--- config.mk ---
export PLATFORM = asap7
export DESIGN_NAME = chip_protocol_sequencer
export DESIGN_NICKNAME = d
export VERILOG_FILES = /design/src/rtl/chip_protocol_sequencer.sv
export SDC_FILE = /design/constraint.sdc
export NUM_CORES = 1
export LEC_CHECK = 0
export ABC_AREA = 1
export ABC_CLOCK_PERIOD_IN_PS = 584
export BUFFER_PORTS_ARGS = -buffer_cell BUFx4_ASAP7_75t_R
export CAP_MARGIN = 10
export CORE_MARGIN = 1.2
export CORE_UTILIZATION = 45
export CORNER = TC
export DETAILED_ROUTE_END_ITERATION = 10
export PLACE_DENSITY = 0.7
export SLEW_MARGIN = 20
export SYNTH_ARGS = -nofsm -noshare
export SYNTH_HDL_FRONTEND = slang
export SYNTH_SLANG_ARGS = --single-unit
--- constraint.sdc ---
# times in ps, capacitances in fF
create_clock -name clk -period 584 [get_ports clk]
set_clock_uncertainty 5 [all_clocks]
set_input_delay 29.2 -clock clk [delete_from_list [all_inputs] [get_ports clk]]
set_output_delay 29.2 -clock clk [all_outputs]
set_load 1 [all_outputs]
--- src/rtl/chip_protocol_sequencer.sv ---
// Purpose: sequences one ChIP ring operation (LOAD -> MIX -> COLLECT -> DONE) on the pad valves and pump.
// Latency: start sampled at edge N gives LOAD at N+1; done pulses at N+1+L+3*PUMP_DIV*M+L.
// Backpressure: none; start is only accepted in IDLE and abort (level) forces IDLE from any state.
//
// Ports:
//   clk, rst (sync, active-high)          clock and reset
//   start, inlet_sel, ring_sel,           command strobe and its operands, latched in IDLE
//   load_time, mix_cycles
//   abort                                 level, returns to IDLE with all outputs off
//   busy, done, err, state                status (done/err are 1-cycle pulses)
//   ctrl_inlet, ctrl_ring                 one-hot inlet / ring valves
//   ctrl_stage_in/out, ctrl_sieve,        stage, sieve and collect valves
//   ctrl_collect
//   pump                                  3-phase peristaltic pump lines
module chip_protocol_sequencer #(
    parameter int SIZE      = 4,
    parameter int NUM_INLET = 5,
    parameter int PUMP_DIV  = 8,
    parameter int CNT_W     = 16,
    localparam int RING_W   = (SIZE > 1) ? $clog2(SIZE) : 1
) (
    input  logic                 clk,
    input  logic                 rst,
    input  logic                 start,
    input  logic [2:0]           inlet_sel,
    input  logic [RING_W-1:0]    ring_sel,
    input  logic [CNT_W-1:0]     load_time,
    input  logic [CNT_W-1:0]     mix_cycles,
    input  logic                 abort,
    output logic                 busy,
    output logic                 done,
    output logic                 err,
    output logic [2:0]           state,
    output logic [NUM_INLET-1:0] ctrl_inlet,
    output logic [SIZE-1:0]      ctrl_ring,
    output logic                 ctrl_stage_in,
    output logic                 ctrl_stage_out,
    output logic                 ctrl_sieve,
    output logic                 ctrl_collect,
    output logic [2:0]           pump
);

    localparam int DIV_W = (PUMP_DIV > 1) ? $clog2(PUMP_DIV) : 1;
    localparam logic [DIV_W-1:0] DIV_MAX = DIV_W'(PUMP_DIV - 1);

    typedef enum logic [2:0] {
        S_IDLE    = 3'd0,
        S_LOAD    = 3'd1,
        S_MIX     = 3'd2,
        S_COLLECT = 3'd3,
        S_DONE    = 3'd4
    } state_e;

    state_e               state_q, state_d;
    logic [CNT_W-1:0]     cnt_q, cnt_d;        // dwell counter for LOAD / COLLECT
    logic [DIV_W-1:0]     div_q, div_d;        // clocks within the current pump phase
    logic [1:0]           phase_q, phase_d;    // pump phase index 0..2
    logic [CNT_W-1:0]     rot_q, rot_d;        // completed pump rotations in MIX

    logic [2:0]           cmd_inlet_q, cmd_inlet_d;
    logic [RING_W-1:0]    cmd_ring_q, cmd_ring_d;
    logic [CNT_W-1:0]     cmd_load_q, cmd_load_d;
    logic [CNT_W-1:0]     cmd_mix_q, cmd_mix_d;

    logic                 busy_q, busy_d;
    logic                 done_q, done_d;
    logic                 err_q, err_d;
    logic [NUM_INLET-1:0] ctrl_inlet_q, ctrl_inlet_d;
    logic [SIZE-1:0]      ctrl_ring_q, ctrl_ring_d;
    logic                 stage_in_q, stage_in_d;
    logic                 stage_out_q, stage_out_d;
    logic                 sieve_q, sieve_d;
    logic                 collect_q, collect_d;
    logic [2:0]           pump_q, pump_d;

    logic                 bad_cmd;
    logic [CNT_W-1:0]     dwell_last;
    logic                 pumping_d;

    // Indices outside the valve arrays would drive no valve at all; reject them up front.
    assign bad_cmd = (32'(inlet_sel) >= 32'(NUM_INLET)) || (32'(ring_sel) >= 32'(SIZE));

    // A zero dwell behaves as one clock.
    assign dwell_last = (cmd_load_q == '0) ? '0 : cmd_load_q - 1'b1;

    always_comb begin
        state_d     = state_q;
        cnt_d       = cnt_q + 1'b1;
        div_d       = div_q + 1'b1;
        phase_d     = phase_q;
        rot_d       = rot_q;
        cmd_inlet_d = cmd_inlet_q;
        cmd_ring_d  = cmd_ring_q;
        cmd_load_d  = cmd_load_q;
        cmd_mix_d   = cmd_mix_q;
        err_d       = 1'b0;

        // Pump divider: phase advances every PUMP_DIV clocks, rotation counts phase wraps.
        if (div_q == DIV_MAX) begin
            div_d = '0;
            if (phase_q == 2'd2) begin
                phase_d = 2'd0;
                rot_d   = rot_q + 1'b1;
            end else begin
                phase_d = phase_q + 2'd1;
            end
        end

        case (state_q)
            S_IDLE: begin
                if (start && !abort) begin
                    cmd_inlet_d = inlet_sel;
                    cmd_ring_d  = ring_sel;
                    cmd_load_d  = load_time;
                    cmd_mix_d   = mix_cycles;
                    if (bad_cmd) begin
                        err_d = 1'b1;
                    end else begin
                        state_d = S_LOAD;
                    end
                end
            end
            S_LOAD: begin
                if (cnt_q == dwell_last) begin
                    state_d = (cmd_mix_q == '0) ? S_COLLECT : S_MIX;
                end
            end
            S_MIX: begin
                // Last clock of the last phase of the last rotation.
                if ((rot_q == cmd_mix_q - 1'b1) && (phase_q == 2'd2) && (div_q == DIV_MAX)) begin
                    state_d = S_COLLECT;
                end
            end
            S_COLLECT: begin
                if (cnt_q == dwell_last) begin
                    state_d = S_DONE;
                end
            end
            S_DONE:  state_d = S_IDLE;
            default: state_d = S_IDLE;
        endcase

        if (abort) begin
            state_d = S_IDLE;
            err_d   = 1'b0;
        end

        // Every state entry (and idle time) restarts dwell, divider, phase and rotation count.
        if ((state_d != state_q) || (state_q == S_IDLE) || (state_q == S_DONE)) begin
            cnt_d   = '0;
            div_d   = '0;
            phase_d = 2'd0;
            rot_d   = '0;
        end

        // Outputs are decoded from the next state so they are valid in a state's first cycle.
        pumping_d   = (state_d == S_LOAD) || (state_d == S_MIX) || (state_d == S_COLLECT);
        busy_d      = (state_d != S_IDLE);
        done_d      = (state_d == S_DONE);
        ctrl_inlet_d = (state_d == S_LOAD) ? (NUM_INLET'(1) << cmd_inlet_d) : '0;
        ctrl_ring_d  = pumping_d ? (SIZE'(1) << cmd_ring_d) : '0;
        stage_in_d  = (state_d == S_LOAD);
        stage_out_d = (state_d == S_COLLECT);
        sieve_d     = (state_d == S_COLLECT);
        collect_d   = (state_d == S_COLLECT);
        pump_d      = 3'b000;
        if (pumping_d) begin
            case (phase_d)
                2'd0:    pump_d = 3'b110;
                2'd1:    pump_d = 3'b011;
                default: pump_d = 3'b101;
            endcase
        end
    end

    always_ff @(posedge clk) begin
        if (rst) begin
            state_q      <= S_IDLE;
            cnt_q        <= '0;
            div_q        <= '0;
            phase_q      <= 2'd0;
            rot_q        <= '0;
            cmd_inlet_q  <= '0;
            cmd_ring_q   <= '0;
            cmd_load_q   <= '0;
            cmd_mix_q    <= '0;
            busy_q       <= 1'b0;
            done_q       <= 1'b0;
            err_q        <= 1'b0;
            ctrl_inlet_q <= '0;
            ctrl_ring_q  <= '0;
            stage_in_q   <= 1'b0;
            stage_out_q  <= 1'b0;
            sieve_q      <= 1'b0;
            collect_q    <= 1'b0;
            pump_q       <= 3'b000;
        end else begin
            state_q      <= state_d;
            cnt_q        <= cnt_d;
            div_q        <= div_d;
            phase_q      <= phase_d;
            rot_q        <= rot_d;
            cmd_inlet_q  <= cmd_inlet_d;
            cmd_ring_q   <= cmd_ring_d;
            cmd_load_q   <= cmd_load_d;
            cmd_mix_q    <= cmd_mix_d;
            busy_q       <= busy_d;
            done_q       <= done_d;
            err_q        <= err_d;
            ctrl_inlet_q <= ctrl_inlet_d;
            ctrl_ring_q  <= ctrl_ring_d;
            stage_in_q   <= stage_in_d;
            stage_out_q  <= stage_out_d;
            sieve_q      <= sieve_d;
            collect_q    <= collect_d;
            pump_q       <= pump_d;
        end
    end

    assign state          = state_q;
    assign busy           = busy_q;
    assign done           = done_q;
    assign err            = err_q;
    assign ctrl_inlet     = ctrl_inlet_q;
    assign ctrl_ring      = ctrl_ring_q;
    assign ctrl_stage_in  = stage_in_q;
    assign ctrl_stage_out = stage_out_q;
    assign ctrl_sieve     = sieve_q;
    assign ctrl_collect   = collect_q;
    assign pump           = pump_q;

endmodule

==> results.py, run 1 <==
metrics = {
    "clock_tree": {
        "clkLatencyLatePin_ps": 67,
        "cts.sinks": 93,
        "cts.repair.resized": 0,
        "htreeDepth": 3,
        "cts_tree": "built",
        "cts_inserted_buffers": 9,
        "root_buffer": "BUFx4",
        "postCtsSetupRepairBufs": 0,
        "clock_path_buffers": 2,
        "path_clk_slew_ps": 29,
    },
    "sta": {
        "final_max_slew_viol_count": 0,
        "fin_crit_ps": 538,
        "rsz0062_at_grt": "false",
        "tns_ps": 0,
        "fmax_ghz": 1.86,
        "setup_viol": 0,
        "hold_viol": 0,
        "max-slew-margin-rel_pct": 24.2,
        "worst_pin_slew_ps": 243,
        "period_share_pct": 92.1,
    },
    "grt": {
        "overflow": 0,
        "grt_usage_pct": 6.53,
        "grt_pass1_wl_um": 2280,
        "grt_max_degree": 66,
        "grt_pass1_vias": 4957,
    },
    "routing": {
        "drtIter0Drc": 103,
        "vias": 5229,
        "vias_per_cell": 6.04,
        "wl_per_cell_um": 1.57,
        "antenna_left": 0,
        "dr.pass1.iters": 3,
        "drc": 0,
        "wl_um": 1360,
    },
    "place": {
        "port_buffers": 62,
        "post-dp-hpwl_um": 1120,
        "gp_congestion": 0.559,
        "dp_cells": 834,
        "placed_area_sq_um": 94.1,
    },
    "die": {
        "io_pins": 63,
        "die_x_um": 16.3,
        "coreArea_sq_um": 187,
        "start_util_pct": 46.5,
        "rows": 50,
        "dieHeight_um": 16.3,
        "dieArea_sq_um": 265,
    },
    "critical_path": {
        "path_max_fanout": 18,
        "crit_path_start_kind": "flop",
        "crit_type": "flop to flop",
        "cp.required_ps": 640,
        "arrival_ps": 594,
        "cp-end-kind": "flop",
    },
    "final_layout": {
        "instances_no_fill": 866,
        "final_util_pct": 52.6,
        "nNetsFinal": 802,
        "areaGrowthSynthToFinish_pct": 13.1,
        "fin_area_sq_um": 98.2,
        "drive_gt1_share_pct": 34.9,
        "fill_cells": 948,
        "diodes": 0,
    },
    "logic_synthesis": {
        "ys_seq_area_share_pct": 31.3,
        "synth.distinct_cells": 31,
        "syn_avg_cell_area_sq_um": 0.126,
        "syn-cell-area_sq_um": 86.8,
        "yosys_register_bits": 93,
        "ys.flop_type": "DFFHQNx1",
        "syn_nets": 732,
        "yosysWarnings": 1,
        "synthArstFlopShare_pct": 0,
        "synth_cells": 691,
    },
    "power_and_ir_drop": {
        "power_density_mw_per_mm2": 4830,
        "vdd_drop_max_uv": 2070,
        "leakagePower_nw": 85.0,
    },
    "status": {
        "outcome": "complete, no violations",
    },
    "min_path": {
        "hold_path.class": "input pin to flop",
    },
    "run": {
        "drv_cap": 0,
    },
}
==> per-stage QoR <==
step / total power [W] / setup slack, ps / hold WS [ps]
detailed placement: 0.000327 / 47.0 / 54.6
CTS: 0.000477 / 45.1 / 2.89
finish: 0.000474 / 45.9 / 5.79
global placement: 0.000326 / 57.0 / 54.0
global route: 0.000488 / 23.9 / 1.21
floorplan: 0.000312 / 87.9 / 48.9
==> state kept, by name, indices dropped and copies added (netlist names), 2 cells and up <==
register,cells
cmd_load_q,16
rot_q,16
cmd_ring_q,2
cnt_q,16
ctrl_ring,4
cmd_inlet_q,3
state,3
pump,3
div_q,3
ctrl_inlet,5
cmd_mix_q,16
phase_q,2
==> layout by cell type, fill, tap and decap left out, drive strengths merged, types with 15 or more instances in the layout <==
cell,instances
NAND2,90
INV,119
AND2,29
XOR2,53
NOR3,19
OA211,20
AOI21,17
OAI21,18
DFFHQN,93
BUF,97
AO21,26
XNOR2,15
NOR2,107
AND3,24
==> final cells by class <==
type	instances	area [sq um]	share of cell area [%]
Inverter	117	5.12	5.21
Clock inverter	3	0.496	0.505
Timing Repair Buffer	84	8.14	8.29
Tap cell	100	2.92	2.97
Multi-Input combinational cell	456	52.0	53.0
Sequential cell	93	27.1	27.6
Clock buffer	13	2.35	2.39
==> synthesized netlist by cell type, types with 15 or more instances <==
cell type,number,share of area (%)
NAND2x1,85,8.6
XOR2x2,53,9.8
AO21x1,26,2.6
AND2x2,29,2.9
OAI21x1,18,2.4
NOR2x2,34,5.7
AND3x1,24,2.4
INVx1,117,5.9
XNOR2x2,15,2.8
OA211x2,20,2.7
DFFHQNx1,93,31
NOR2x1,73,7.4
BUFx2,19,1.6
NOR3x1,18,3.3
AOI21x1,17,2.3
==> final timing paths <==
kind	start	slack (ps)	cells past startpoint	end
hold / removal	ring_sel[0]	6	4	cmd_ring_q[0]$_SDFF_PP0_
setup reg to reg	cmd_load_q[1]$_SDFFE_PP0P_	46	18	rot_q[1]$_SDFFE_PP0P_
setup / recovery	cmd_load_q[1]$_SDFFE_PP0P_	46	18	rot_q[1]$_SDFFE_PP0P_
hold reg to reg	cmd_ring_q[1]$_SDFF_PP0_	65	2	cmd_ring_q[1]$_SDFF_PP0_
==> routing by layer <==
layer | track usage [%] | wire [um] | vias to the layer above
M7 | 0 | 0 | -
M6 | 0 | 0 | 0
M5 | 1.83 | 25 | 0
M4 | 2.06 | 108 | 25
M3 | 11.7 | 600 | 182
M2 | 16.3 | 624 | 2752
M1 | - | - | 2270
==> power breakdown <==
group          switching, W  leakage, nW  internal, W
Combinational     0.0000635         60.7    0.0000571
Clock             0.0000690         3.71    0.0000849
Sequential       0.00000581         20.6     0.000194
==> kinds of logic after synthesis <==
logic type,share of synthesized area [%]
buffers and inverters,8.77
and+or+nand+nor,35.7
xor gates and xnor gates,12.6
AOI/OAI and AO/OA,11.7
DFF,31.3
==> critical path, cell delays in order, from the launching register on <==
cell,delay (ps)
DFFHQNx1,72
NAND2x2,34
NOR2x2,23
NAND2x2,32
NOR2x2,26
NAND2x2,38
NAND2x1,30
NAND2x1,20
NAND2x1,12
NOR2x1,12
NAND2x1,11
NOR2x1,18
AND3x1,29
OAI21x1,19
AOI21x1,23
NOR2x2,23
NAND3x2,21
BUFx6f,46
NOR3x1,22
==> timing repair <==
action,in CTS,in global routing
endpoints found under the setup margin,0,0
hold endpoints to repair,19,0
hold buffers,16,0
Power figures use the tool's default switching activity.
==> run 2: changes to the inputs <==
PLACE_DENSITY = 0.65   (was 0.7)
==> results.py, run 2 (synthesis gave the netlist of run 1 again) <==
metrics = {
    "status": {
        "outcome": "complete, no violations",
    },
    "final_layout": {
        "fill_cells": 968,
        "nNetsFinal": 804,
        "multi_input_area_sq_um": 52.0,
        "final_common_cell": "INVx1",
        "seqCellArea_sq_um": 27.1,
        "most-common-layout-cells": "INVx1, DFFHQNx1, NAND2x1",
        "diodes": 0,
        "drive_gt1_share_pct": 35.0,
        "areaGrowthSynthToFinish_pct": 13.2,
    },
    "critical_path": {
        "path_max_fanout": 21,
        "crit_path_start_kind": "flop",
        "r2r_setup_slack_ps": 45,
        "crit_type": "flop to flop",
        "arrival_ps": 596,
        "cp.required_ps": 642,
        "cp-end-kind": "flop",
    },
    "power_and_ir_drop": {
        "leakagePower_nw": 84.9,
        "power_density_mw_per_mm2": 4740,
        "vdd_drop_max_uv": 1780,
    },
    "routing": {
        "wl_per_cell_um": 1.63,
        "vias": 5221,
        "wl_um": 1420,
        "antenna_left": 0,
        "dr.pass1.iters": 4,
        "vias_per_cell": 6.01,
        "drtIter0Drc": 64,
        "drc": 0,
    },
    "grt": {
        "grt_pass1_wl_um": 2380,
        "grt_usage_pct": 6.84,
        "grt_max_degree": 76,
        "overflow": 0,
        "grt_pass1_vias": 5215,
    },
    "place": {
        "gp_congestion": 0.578,
        "port_buffers": 62,
        "dpl_worst_slack_ps": 47.0,
        "post-dp-hpwl_um": 1160,
    },
    "die": {
        "die_x_um": 16.3,
        "rows": 50,
        "io_pins": 63,
        "dieHeight_um": 16.3,
        "coreArea_sq_um": 187,
        "dieArea_sq_um": 265,
        "start_util_pct": 46.5,
    },
    "clock_tree": {
        "htreeDepth": 3,
        "cts_tree": "built",
        "root_buffer": "BUFx4",
        "path_clk_slew_ps": 32,
        "cts_inserted_buffers": 9,
        "postCtsSetupRepairBufs": 0,
        "cts.sinks": 93,
        "clock_path_buffers": 2,
        "clkLatencyLatePin_ps": 68,
    },
    "sta": {
        "worst_pin_slew_ps": 155,
        "tns_ps": 0,
        "fin_crit_ps": 539,
        "hold_viol": 0,
        "max-slew-margin-rel_pct": 51.7,
        "holdWs_ps": 5.28,
        "final_max_slew_viol_count": 0,
        "setup_viol": 0,
        "period_share_pct": 92.3,
        "fmax_ghz": 1.86,
        "rsz0062_at_grt": "false",
        "setup_ws_ps": 45.1,
    },
    "min_path": {
        "hold_path.class": "input pin to flop",
    },
    "run": {
        "drv_cap": 0,
    },
}
## run 2: through the flow
step	utilization (%)	power [W]	std cells	instance area (sq um)
6_report	52.6	0.000465	868	98.2
5_1_grt	52.6	0.000480	868	98.2
3_3_place_gp	50.4	0.000327	834	94.1
2_1_floorplan	-	0.000312	691	86.8
3_5_place_dp	50.4	0.000328	834	94.1
4_1_cts	52.4	0.000467	866	97.9
## run 2: path summary, 6_finish.rpt
path | start | depth (start not counted) | endpoint
max | cmd_load_q[1]$_SDFFE_PP0P_ | 18 | rot_q[13]$_SDFFE_PP0P_
min | ring_sel[1] | 4 | cmd_ring_q[1]$_SDFF_PP0_
max reg2reg | cmd_load_q[1]$_SDFFE_PP0P_ | 18 | rot_q[13]$_SDFFE_PP0P_
min reg2reg | cmd_ring_q[1]$_SDFF_PP0_ | 2 | cmd_ring_q[1]$_SDFF_PP0_
## run 2: worst max-delay path, stage by stage (launching register included)
cell and delay, ps:
DFFHQNx1 73, NAND2x2 34, NOR2x2 23, NAND2x2 32
NOR2x2 26, NAND2x2 38, NAND2x1 31, NAND2x1 20
NAND2x1 12, NOR2x1 12, NAND2x1 11, NOR2x1 18
AND3x1 29, OAI21x1 19, AOI21x1 24, NOR2x2 24
NAND3x2 19, BUFx6f 46, NOR2x1 24
## run 2: cell type report
cell class,count,share of cell area (%)
Clock inverter,4,0.668
Multi-Input combinational cell,456,53.0
Inverter,117,5.21
Clock buffer,12,1.95
Tap cell,100,2.97
Sequential cell,93,27.6
Timing Repair Buffer,86,8.58
## run 2: timing repair
item | CTS | global route
gates resized for setup | 0 | 0
endpoints found under the hold margin | 19 | 0
hold buffers | 16 | 0
## run 2: report_power, final
group	internal (W)	leakage, nW	switching [W]
sequential	0.000194	20.6	0.00000570
combinational	0.0000576	61.1	0.0000643
clock	0.0000703	3.29	0.0000736
total	0.000321	84.9	0.000144
## run 2: per-layer routing
layer	routed length, um	up-vias	track usage [%]
M7	0	-	0
M6	0	0	0
M5	24	0	1.68
M4	96	21	1.94
M3	638	146	13.0
M2	658	2780	16.6
M1	-	2274	-
==> run 3: changes to the inputs <==
CTS_CLUSTER_DIAMETER = 20   (was not set)
RECOVER_POWER = 50   (was not set)
==> results.py, run 3 (synthesis gave the netlist of run 1 again) <==
metrics = {
    "critical_path": {
        "crit_top_cell": "NAND2x1",
        "cp-end-kind": "flop",
        "arrival_ps": 596,
        "crit_type": "flop to flop",
        "cp_slowest_cell": "DFFHQNx1",
        "cp_top_family": "simple AND/OR/NAND/NOR gates",
        "crit_start": "cmd_load_q[1]$_SDFFE_PP0P_",
        "critPathBufInv": 1,
        "cp.required_ps": 642,
        "max_stage_delay_ps": 73,
        "reg2reg_from": "cmd_load_q[1]$_SDFFE_PP0P_",
        "path_max_fanout": 21,
        "crit_path_start_kind": "flop",
        "path_cells": "NAND2x2 -> NOR2x2 -> NAND2x2 -> NOR2x2 -> NAND2x2 -> NAND2x1 -> NAND2x1 -> NAND2x1 -> NOR2x1 -> NAND2x1 -> NOR2x1 -> AND3x1 -> OAI21x1 -> AOI21x1 -> NOR2x2 -> NAND3x2 -> BUFx6f -> NOR2x1",
    },
    "die": {
        "rows": 50,
        "start_util_pct": 46.5,
        "dieHeight_um": 16.3,
        "dieArea_sq_um": 265,
        "coreArea_sq_um": 187,
        "die_x_um": 16.3,
        "io_pins": 63,
    },
    "status": {
        "violations": "max-slew violations",
        "outcome": "finished, violations left",
    },
    "clock_tree": {
        "postCtsSetupRepairBufs": 0,
        "clkLatencyLatePin_ps": 68,
        "path_clk_slew_ps": 32,
        "hold_buffers": 16,
        "root_buffer": "BUFx4",
        "cts_tree": "built",
        "cts_inserted_buffers": 9,
        "cts.repair.resized": 0,
        "clock_path_buffers": 2,
        "cts.sinks": 93,
        "htreeDepth": 3,
    },
    "power_and_ir_drop": {
        "power_density_mw_per_mm2": 4750,
        "vdd_drop_max_uv": 1780,
        "leakagePower_nw": 84.7,
    },
    "routing": {
        "wl_m2_um": 659,
        "drtIter0Drc": 64,
        "drc": 0,
        "antenna_left": 0,
        "dr.pass1.iters": 4,
        "wl_m3_um": 638,
        "vias_per_cell": 6.02,
        "wl_per_cell_um": 1.63,
        "wl_m4_um": 96,
        "vias": 5224,
        "wl_um": 1420,
    },
    "sta": {
        "final_max_slew_viol_count": 76,
        "rsz0062_at_grt": "false",
        "tns_ps": 0,
        "holdWs_ps": 5.18,
        "worst_pin_slew_ps": 340,
        "fmax_ghz": 1.86,
        "fin_crit_ps": 539,
        "setup_viol": 0,
        "max-slew-margin-rel_pct": -6.20,
        "hold_viol": 0,
        "period_share_pct": 92.3,
    },
    "final_layout": {
        "most-common-layout-cells": "INVx1, DFFHQNx1, NAND2x1",
        "diodes": 0,
        "final_util_pct": 52.6,
        "instances_no_fill": 868,
        "fin_area_sq_um": 98.1,
        "final_common_cell": "INVx1",
        "areaGrowthSynthToFinish_pct": 13.1,
        "nNetsFinal": 804,
        "drive_gt1_share_pct": 35.0,
    },
    "min_path": {
        "min-delay-start": "ring_sel[1]",
        "hold_path.class": "input pin to flop",
    },
    "place": {
        "gp_congestion": 0.578,
        "placed_area_sq_um": 94.1,
        "post-dp-hpwl_um": 1160,
        "dp_cells": 834,
        "port_buffers": 62,
    },
    "grt": {
        "grt_max_degree": 76,
        "overflow": 0,
        "grt_pass1_vias": 5215,
        "grt_usage_pct": 6.84,
        "grt_pass1_wl_um": 2380,
    },
    "run": {
        "drv_cap": 0,
    },
}
run 3: cell types whose count changed in the layout (fill, tap and decap cells not counted):
| cell | change |
|---|---|
| BUFx2 | +1 |
| BUFx6f | -1 |
run 3: cell type report:
| class | instances | area [sq um] |
|---|---|---|
| flip-flops and latches | 93 | 27.1 |
| repair buffers | 86 | 8.35 |
| clock buffers | 12 | 1.91 |
| inverters | 117 | 5.12 |
| multi-input cells | 456 | 52.0 |
| clock inverters | 4 | 0.656 |
| well taps | 100 | 2.92 |
| fillers | 970 | 88.5 |
run 3: worst min-delay path, stage by stage:
cell,delay [ps]
BUFx4,22
NAND2x1,11
OA21x2,22
NOR2x1,10
run 3: path summary, 6_finish.rpt:
path | endpoint | slack (ps) | cells past startpoint
min reg2reg | cmd_ring_q[1]$_SDFF_PP0_ | 65 | 2
max | rot_q[13]$_SDFFE_PP0P_ | 45 | 18
max reg2reg | rot_q[13]$_SDFFE_PP0P_ | 45 | 18
min | cmd_ring_q[1]$_SDFF_PP0_ | 5 | 4
run 3: where the power goes:
part	total [W]	internal (W)	switching [W]
logic	0.000122	0.0000580	0.0000642
clock network	0.000144	0.0000703	0.0000737
registers	0.000199	0.000194	0.00000570
total	0.000465	0.000322	0.000144
run 3: routing by layer:
metal  part of all wire [%]  vias to the layer above  track usage (%)
M7                        0                        -                0
M6                        0                        0                0
M5                      1.7                        0             1.68
M4                      6.8                       21             1.94
M3                       45                      146             13.0
M2                       47                     2783             16.6
M1                        -                     2274                -
run 3: per-stage QoR:
stage	setup WS, ps	power (W)
2_1_floorplan	87.9	0.000312
3_3_place_gp	57.4	0.000327
3_5_place_dp	47.0	0.000328
4_1_cts	43.4	0.000467
5_1_grt	27.1	0.000480
6_report	45.1	0.000465
